$ cat src/rtl/result_buffer.sv
// Result buffer: captures one-cycle result strobes into a small FWFT FIFO and
// drains them to a consumer over valid/ready, flagging any dropped result.
module result_buffer #(
  parameter int DATA_W = 16,
  parameter int DEPTH  = 4,
  parameter int CNT_W  = 8
) (
  input  logic                     clk,
  input  logic                     rst,
  input  logic                     in_valid,
  input  logic [DATA_W-1:0]        in_data,
  output logic                     out_valid,
  output logic [DATA_W-1:0]        out_data,
  input  logic                     out_ready,
  output logic                     full,
  output logic                     empty,
  output logic [$clog2(DEPTH):0]   count,
  output logic                     overflow,
  output logic [CNT_W-1:0]         results_total
);

  localparam int PTR_W = $clog2(DEPTH);
  localparam int CW    = PTR_W + 1;

  logic [DATA_W-1:0] mem_q [DEPTH];
  logic [PTR_W-1:0]  wr_ptr_q, wr_ptr_d;
  logic [PTR_W-1:0]  rd_ptr_q, rd_ptr_d;
  logic [CW-1:0]     count_q, count_d;
  logic              overflow_q, overflow_d;
  logic [CNT_W-1:0]  total_q, total_d;
  logic              push, pop, drop;

  // Flags come only from registered count, so out_valid never sees in_valid.
  assign empty     = (count_q == '0);
  assign full      = (count_q == CW'(DEPTH));
  assign out_valid = ~empty;
  assign out_data  = mem_q[rd_ptr_q];
  assign count     = count_q;
  assign overflow  = overflow_q;
  assign results_total = total_q;

  assign pop  = out_valid & out_ready;
  assign push = in_valid & (~full | pop);
  assign drop = in_valid & full & ~pop;

  always_comb begin
    // NOTE: every always_comb output gets a default first so no path infers a latch.
    wr_ptr_d   = wr_ptr_q;
    rd_ptr_d   = rd_ptr_q;
    count_d    = count_q;
    overflow_d = overflow_q | drop;
    total_d    = total_q;

    if (push) begin
      wr_ptr_d = wr_ptr_q + PTR_W'(1);
      total_d  = total_q + CNT_W'(1);
    end
    if (pop) begin
      rd_ptr_d = rd_ptr_q + PTR_W'(1);
    end

    case ({push, pop})
      2'b10:   count_d = count_q + CW'(1);
      2'b01:   count_d = count_q - CW'(1);
      default: count_d = count_q;
    endcase
  end

  // NOTE: storage is deliberately not reset; count gates visibility, so stale words never leak out.
  always_ff @(posedge clk) begin
    if (push) begin
      mem_q[wr_ptr_q] <= in_data;
    end
  end

  always_ff @(posedge clk) begin
    // NOTE: sequential state uses non-blocking assignments so every register samples pre-edge values.
    if (rst) begin
      wr_ptr_q   <= '0;
      rd_ptr_q   <= '0;
      count_q    <= '0;
      overflow_q <= 1'b0;
      total_q    <= '0;
    end else begin
      wr_ptr_q   <= wr_ptr_d;
      rd_ptr_q   <= rd_ptr_d;
      count_q    <= count_d;
      overflow_q <= overflow_d;
      total_q    <= total_d;
    end
  end

endmodule

$ cat config.mk
export PLATFORM = asap7
export DESIGN_NAME = result_buffer
export DESIGN_NICKNAME = d
export VERILOG_FILES = /design/src/rtl/result_buffer.sv
export SDC_FILE = /design/constraint.sdc
export NUM_CORES = 1
export LEC_CHECK = 0
export ABC_AREA = 1
export ABC_CLOCK_PERIOD_IN_PS = 608
export BUFFER_PORTS_ARGS = -buffer_cell BUFx4_ASAP7_75t_R
export CORE_MARGIN = 1.2
export CORE_UTILIZATION = 55
export CORNER = WC
export CTS_BUF_LIST = BUFx16f_ASAP7_75t_R
export DETAILED_ROUTE_END_ITERATION = 10
export GPL_ROUTABILITY_DRIVEN = 0
export PLACE_DENSITY = 0.9
export SKIP_LAST_GASP = 1
export SLEW_MARGIN = 10
export SYNTH_ARGS = -nofsm -noshare
export SYNTH_HDL_FRONTEND = slang
export SYNTH_SLANG_ARGS = --single-unit
$ cat constraint.sdc
# times in ps, capacitances in fF
create_clock -name clk -period 608 [get_ports clk]
set_clock_uncertainty 10 [all_clocks]
set_input_delay 91.2 -clock clk [delete_from_list [all_inputs] [get_ports clk]]
set_output_delay 91.2 -clock clk [all_outputs]
set_load 3 [all_outputs]
==> results of run 1 <==
[worst max-delay path, stage by stage (launching register included)]
cell and delay [ps]:
DFFHQNx2 94, BUFx2 90, AO21x1 52, AO21x1 35
NAND2x1 22, BUFx4 41
[worst max path at each step]
stage / to / from / depth (start not counted)
finish: out_data[14] / flip-flop / 5
global route: out_data[12] / flip-flop / 5
CTS: out_data[12] / flip-flop / 5
detailed placement: mem_q[2][4] / count[1] / 7
global placement: mem_q[2][8] / count[1] / 7
floorplan: mem_q[3][10] / count[0] / 7
[registers in the layout, summed over array words and instances, names as in the netlist, named ones only]
| register | count |
|---|---|
| mem_q | 64 |
| wr_ptr_q | 2 |
| count | 3 |
| overflow | 1 |
| results_total | 8 |
| rd_ptr_q | 2 |
[per-layer routing]
metal  GRT usage  share of wire
M2         0.166           0.38
M3         0.148           0.48
M4        0.0290          0.099
M5        0.0282          0.038
M6             0              0
M7             0              0
[cell usage after synthesis (4+ instances only)]
master,instances
BUFx6f,5
AND3x1,8
INVx1,24
BUFx2,11
NOR2x1,74
NAND2x1,28
AO21x1,120
DFFHQNx1,82
BUFx3,6
OA21x2,4
AO21x2,10
AOI21x1,5
OAI21x1,9
[area by class of cell]
type                    instances  area (µm²)
fillers                       461        30.7
multi-input cells             278        26.0
flip-flops and latches         82        23.9
repair buffers                 53        5.32
clock buffers                   9        2.89
well taps                      70        2.04
inverters                      24        1.06
clock inverters                 7       0.452
[where the power goes]
group / switching, mW / internal [mW] / leakage, nW / total (mW)
Sequential: 0.0319 / 0.204 / 245 / 0.236
Combinational: 0.0954 / 0.115 / 418 / 0.211
Clock: 0.0507 / 0.0822 / 69.7 / 0.133
Total: 0.178 / 0.401 / 733 / 0.580
[kinds of logic (layout without fill, tap and decap cells)]
group	Yosys count	count (layout)
DFF	82	82
and+or+nand+nor	126	126
xor gates and xnor gates	4	4
buffers and inverters	46	93
AOI/OAI and AO/OA	148	148
[metrics by stage]
| step | utilization | instances |
|---|---|---|
| after global placement | 0.632 | 507 |
| after global routing | 0.668 | 523 |
| after floorplan | - | 406 |
| final | 0.668 | 523 |
| after CTS | 0.668 | 523 |
| after detailed placement | 0.632 | 507 |
==> impl_metrics.toml, run 1 <==
[worst_setup_path]
path_class = "reg -> out"
reg2reg_from = "count[1]"
worstPathArrival_ps = 408
cp.required_ps = 507
cp-end-kind = "primary output"
rr_worst_depth = 7
rrSetupSlack_ps = 112
critPathLaunchType = "flip-flop"
crit_fanout = 32
reg2reg_to = "mem_q[3][6]"

[route]
avgRoutedWirePerCell_um = 1.70
wl_m4_um = 88
wl_m2_um = 337
via_per_inst = 6.58
drt_pass1_iterations = 2
postRouteAntennaNets = 0
wirelength_um = 890
post-route-drc-count = 0
m3_length_um = 430
vias = 3442
drt_iter0_drc = 58

[placed_design]
pre_cts_slack_ps = 122
hpwl_um = 580
portBuffers = 50
place_area_um2 = 58.3

[sta]
fin_ws_ps = 98.4
period_needed_ps = 510
fin_crit_sh = 0.838
finalSetupViolCount = 0
fmax_ghz = 1.96
tightest_slew_ps = 238
hold_slack_ps = 46.5
rsz0062_at_grt = "no"
finalMaxSlewViolations = 0
finalHoldViolations = 0
slew_headroom = 0.258
fin_tns_setup_ps = 0

[clock_tree]
clk_pin_slew_ps = 16
cts_hold_buf = 0
cts-resized-gates = 0
tritoncts = "built"
cts_made_buffers = 9
cts-root-buf = "BUFx16f"
cts_sinks = 82
clock_latency_ps = 65
cts_setup_buffers = 0
h-tree-depth = 3
clockBufferDepth = 2

[floorplan]
die_y_um = 12.2
die-area_um2 = 149
num_rows = 35
initial_core_util = 0.574
die_x_um = 12.2
io_pins = 51
core_area_um2 = 92.4

[global_route]
grt_pass1_wl_um = 1500
grt_max_degree = 34
grt_overflow = 0
grtUsageTotal = 0.0759
grt_pass1_vias = 3367

[pwr]
powerDensity_nw_per_um2 = 9400
p_leak_nw = 733
fin_total_pwr_mw = 0.580
ir_worst_vdd_v = 0.00399

[cells_and_area]
finalNetCount = 468
final_common_cell = "AO21x1"
fin_area_um2 = 61.7
syn_to_final_growth_pct = 16.4
antennaDiodeCount = 0
layout_common_cells = "AO21x1 (120), DFFHQNx1 (81), NOR2x1 (74)"
drive_gt1_frac = 0.216

[synth]
synth_xor_area_frac = 0.0121
postSynth.asyncResetShare = 0
synth_adder_area_share = 0
syn_avg_cell_area_um2 = 0.131
syn_inst = 406
synth_compound_area_frac = 0.256
syn-cell-area_um2 = 53.0
synth-seq-area-share = 0.451
syn-num-nets = 426
synth_comb_area_leader = "compound AO/OA/AOI/OAI gates"
ys_seq_elements = 82
synth-simple-area-share = 0.222
ys_types = 24
yosys_warnings = 1
synth_top_area_frac = 0.451
synthFlopType = "DFFHQNx1"
synth.largest_area_cell = "DFFHQNx1"
synth.area.top_cells = "DFFHQNx1 (45%), AO21x1 (20%), NOR2x1 (12%)"

[job]
drv_cap = 0

[min_path]
min_to = "results_total[7]"
hold_depth = 2
hold_class = "in -> reg"
holdCritStartpoint = "rst"

[outcome]
status = "complete, no violations"
Power figures use the tool's default switching activity.
==> inputs of run 2 (changes only) <==
--- a/config.mk
+++ b/config.mk
@@ -6,15 +6,15 @@
 export NUM_CORES = 1
 export LEC_CHECK = 0
 export ABC_AREA = 1
-export ABC_CLOCK_PERIOD_IN_PS = 608
+export ABC_CLOCK_PERIOD_IN_PS = 460
 export BUFFER_PORTS_ARGS = -buffer_cell BUFx4_ASAP7_75t_R
 export CORE_MARGIN = 1.2
-export CORE_UTILIZATION = 55
+export CORE_UTILIZATION = 52
 export CORNER = WC
 export CTS_BUF_LIST = BUFx16f_ASAP7_75t_R
 export DETAILED_ROUTE_END_ITERATION = 10
 export GPL_ROUTABILITY_DRIVEN = 0
-export PLACE_DENSITY = 0.9
+export PLACE_DENSITY = 0.89
 export SKIP_LAST_GASP = 1
 export SLEW_MARGIN = 10
 export SYNTH_ARGS = -nofsm -noshare
==> constraint.sdc (replaced) <==
# times in ps, capacitances in fF
create_clock -name clk -period 460 [get_ports clk]
set_clock_uncertainty 10 [all_clocks]
set_input_delay 69 -clock clk [delete_from_list [all_inputs] [get_ports clk]]
set_output_delay 69 -clock clk [all_outputs]
set_load 3 [all_outputs]
==> impl_metrics.toml, run 2 (same netlist as run 1, synthesis figures left out) <==
[clock_tree]
clock_latency_ps = 66
h-tree-depth = 3
cts_sinks = 82
cts_setup_buffers = 0
cts_made_buffers = 9
cts-root-buf = "BUFx16f"
cts_hold_buf = 0
clk_pin_slew_ps = 16
tritoncts = "built"
cts-resized-gates = 2
clockBufferDepth = 2

[placed_design]
placed_cells = 519
portBuffers = 50
hpwl_um = 628
place_area_um2 = 59.3

[floorplan]
core_area_um2 = 97.6
die_y_um = 12.5
die_x_um = 12.5
initial_core_util = 0.543
die-area_um2 = 156
io_pins = 51
num_rows = 36

[route]
postRouteAntennaNets = 0
post-route-drc-count = 0
wirelength_um = 931
via_per_inst = 6.56
vias = 3510
avgRoutedWirePerCell_um = 1.74
drt_iter0_drc = 58
drt_pass1_iterations = 4

[pwr]
p_leak_nw = 778
powerDensity_nw_per_um2 = 12700
fin_total_pwr_mw = 0.810
ir_worst_vdd_v = 0.00569

[cells_and_area]
fin_area_um2 = 63.5
finalNetCount = 478
syn_to_final_growth_pct = 19.8
fill_cells = 475
final_common_cell = "AO21x1"
register_area_um2 = 23.9
layout_common_cells = "AO21x1 (120), DFFHQNx1 (81), NOR2x1 (74)"
instances_no_fill = 535
largest_reg_flops = 64
top_register = "mem_q"
drive_gt1_frac = 0.240
antennaDiodeCount = 0
multiInputGateArea_um2 = 26.0

[sta]
finalMaxSlewViolations = 0
period_needed_ps = 451
tightest_slew_ps = 162
rsz0062_at_grt = "yes"
finalHoldViolations = 0
finalSetupViolCount = 0
slew_headroom = 0.494
fin_crit_sh = 0.981
fmax_ghz = 2.22

[job]
drv_cap = 0

[worst_setup_path]
cpPeakStageDelay_ps = 101
crit_fanout = 11
cp.required_ps = 381
critPathLaunchType = "flip-flop"
crit_chain = "BUFx2 > AO21x1 > AO21x1 > NAND2x1 > BUFx4"
cpMaxStageDelayCell = "DFFHQNx2"
cp-end-kind = "primary output"
path_class = "reg -> out"
crit_top_cell = "AO21x1"
cp_top_family = "buffers and inverters"
worstPathArrival_ps = 372
cp_num_buf_inv = 2

[min_path]
hold_class = "in -> reg"

[global_route]
grt_overflow = 0
grt_pass1_wl_um = 1530
grt_pass1_vias = 3335
grtUsageTotal = 0.0760
grt_max_degree = 33

[outcome]
status = "complete, no violations"
[run 2: path summary, 6_finish.rpt]
check,start,endpoint,slack [ps],cells after the start
max reg2reg,count[1],mem_q[3][5],18,8
max,flip-flop,out_data[13],9,5
min,rst,results_total[7],24,2
min reg2reg,results_total[4],results_total[4],69,1
[run 2: cell type report]
| class | instances | area share |
|---|---|---|
| inverter | 24 | 0.0170 |
| multi-input combinational | 278 | 0.409 |
| timing repair buffer | 63 | 0.0989 |
| sequential | 82 | 0.377 |
| clock inverter | 4 | 0.00459 |
| clock buffer | 12 | 0.0606 |
| tap | 72 | 0.0331 |
[run 2: report_power, final]
part	internal [mW]	switching (mW)
logic	0.157	0.132
clock network	0.142	0.0694
registers	0.269	0.0404
[run 2: metal layers]
layer	vias up	GRT usage	routed length [µm]
M2	1862	0.165	355
M7	-	0	0
M3	178	0.152	449
M1	1443	-	-
M4	27	0.0383	104
M6	0	0	0
M5	0	0.0148	21
[run 2: through the flow]
stage                     utilization  setup TNS, ps  hold WS, ps  setup WS (ps)
after detailed placement        0.608              0         69.5           25.2
final                           0.651              0         23.7           8.69
after CTS                       0.650              0         23.3           9.00
after floorplan                     -          -10.8         50.3          -1.77
after global routing            0.651          -2.49         23.5          -2.49
after global placement          0.608              0         68.0           39.5
==> inputs of run 3 (changes only) <==
--- a/config.mk
+++ b/config.mk
@@ -8,12 +8,13 @@
 export ABC_AREA = 1
 export ABC_CLOCK_PERIOD_IN_PS = 460
 export BUFFER_PORTS_ARGS = -buffer_cell BUFx4_ASAP7_75t_R
-export CORE_MARGIN = 1.2
+export CORE_MARGIN = 1.5
 export CORE_UTILIZATION = 52
 export CORNER = WC
 export CTS_BUF_LIST = BUFx16f_ASAP7_75t_R
 export DETAILED_ROUTE_END_ITERATION = 10
 export GPL_ROUTABILITY_DRIVEN = 0
+export MAX_ROUTING_LAYER = M5
 export PLACE_DENSITY = 0.89
 export SKIP_LAST_GASP = 1
 export SLEW_MARGIN = 10
==> impl_metrics.toml, run 3 (same netlist as run 1, synthesis figures left out) <==
[sta]
tightest_slew_ps = 158
fmax_ghz = 2.24
hold_slack_ps = 22.3
period_needed_ps = 447
finalSetupViolCount = 0
fin_crit_sh = 0.971
fin_tns_setup_ps = 0
rsz0062_at_grt = "yes"
finalHoldViolations = 0
slew_headroom = 0.505
finalMaxSlewViolations = 0

[placed_design]
hpwl_um = 637
portBuffers = 50

[pwr]
p_leak_nw = 780
fin_total_pwr_mw = 0.807
powerDensity_nw_per_um2 = 12700
ir_worst_vdd_v = 0.00536

[floorplan]
die-area_um2 = 171
die_x_um = 13.1
core_area_um2 = 97.6
initial_core_util = 0.543
io_pins = 51
die_y_um = 13.1
num_rows = 36

[worst_setup_path]
cp-end-kind = "primary output"
rr_worst_depth = 6
path_class = "reg -> out"
worstPathArrival_ps = 368
cp.required_ps = 381
critPathLaunchType = "flip-flop"
crit_fanout = 32

[global_route]
grtUsageTotal = 0.0924
grt_pass1_wl_um = 1570
grt_max_degree = 33
grt_pass1_vias = 3500
grt_overflow = 0

[cells_and_area]
layout_common_cells = "AO21x1 (120), DFFHQNx1 (81), NOR2x1 (74)"
final_util = 0.652
largest_reg_flops = 64
drive_gt1_frac = 0.236
syn_to_final_growth_pct = 20.1
top_register = "mem_q"
antennaDiodeCount = 0
fill_cells = 484
finalNetCount = 476
final_common_cell = "AO21x1"

[outcome]
status = "complete, no violations"

[min_path]
hold_class = "in -> reg"
hold_depth = 2

[route]
postRouteAntennaNets = 0
post-route-drc-count = 0
wl_m2_um = 380
drt_iter0_drc = 84
wirelength_um = 999
top_layer_used = "M5"
vias = 3526
avgRoutedWirePerCell_um = 1.87
via_per_inst = 6.62
drt_pass1_iterations = 6
wl_m4_um = 104
m3_length_um = 489

[clock_tree]
cts_sinks = 82
h-tree-depth = 3
tritoncts = "built"
clockBufferDepth = 2
cts_made_buffers = 9
cts-root-buf = "BUFx16f"
clk_pin_slew_ps = 17
clock_latency_ps = 65

[job]
drv_cap = 0
[run 3: cell types whose count changed in the layout (fill, tap and decap cells not counted), moves of 2 or more]
cell,delta
INVx2,-2
BUFx2,-2
BUFx3,-3
AND3x2,+2
INVx6,+2
[run 3: path summary, 6_finish.rpt]
path	startpoint	endpoint	slack, ps
max reg2reg	count[1]	mem_q[2][10]	18
min	rst	results_total[7]	22
max	flip-flop	out_data[14]	13
min reg2reg	results_total[4]	results_total[4]	68
[run 3: area by class of cell]
type,instances,area (µm²),share of cell area
clock buffer,11,3.53,0.0554
clock inverter,5,0.685,0.0108
inverter,24,1.11,0.0174
multi-input combinational,280,26.2,0.411
sequential,82,23.9,0.376
tap,72,2.10,0.0330
timing repair buffer,59,6.14,0.0964
[run 3: critical path: stages, from the launching register on]
cell and delay (ps):
DFFHQNx2 109, BUFx12f 49, AO21x1 37, AO21x1 40, NAND2x1 23, BUFx4 41
[run 3: stage by stage]
step / cells / worst slack, ps / instance area, µm²
floorplan: 406 / -1.77 / 53.0
global placement: 515 / 23.9 / 59.0
detailed placement: 515 / 15.3 / 59.0
CTS: 531 / 6.31 / 63.3
global route: 533 / -4.33 / 63.7
finish: 533 / 13.3 / 63.7
[run 3: repair_timing]
| item | CTS | global route |
|---|---|---|
| pin swaps | 0 | 2 |
| endpoints found under the setup margin | 16 | 39 |
| resized for setup | 6 | 3 |
| cloned | 0 | 2 |
| hold buffers | 0 | 0 |
| setup buffers | 0 | 0 |
[run 3: per-layer routing]
metal / GRT usage / vias to the layer above
M1: - / 1443
M2: 0.151 / 1853
M3: 0.147 / 203
M4: 0.0307 / 27
M5: 0.0167 / 0
M6: - / 0
M7: - / -
[run 3: report_power, final]
group	switching, mW	total, mW	leakage, nW	internal [mW]
clock	0.0745	0.208	85.7	0.133
combinational	0.132	0.289	449	0.157
sequential	0.0419	0.311	245	0.269
total	0.248	0.807	780	0.558
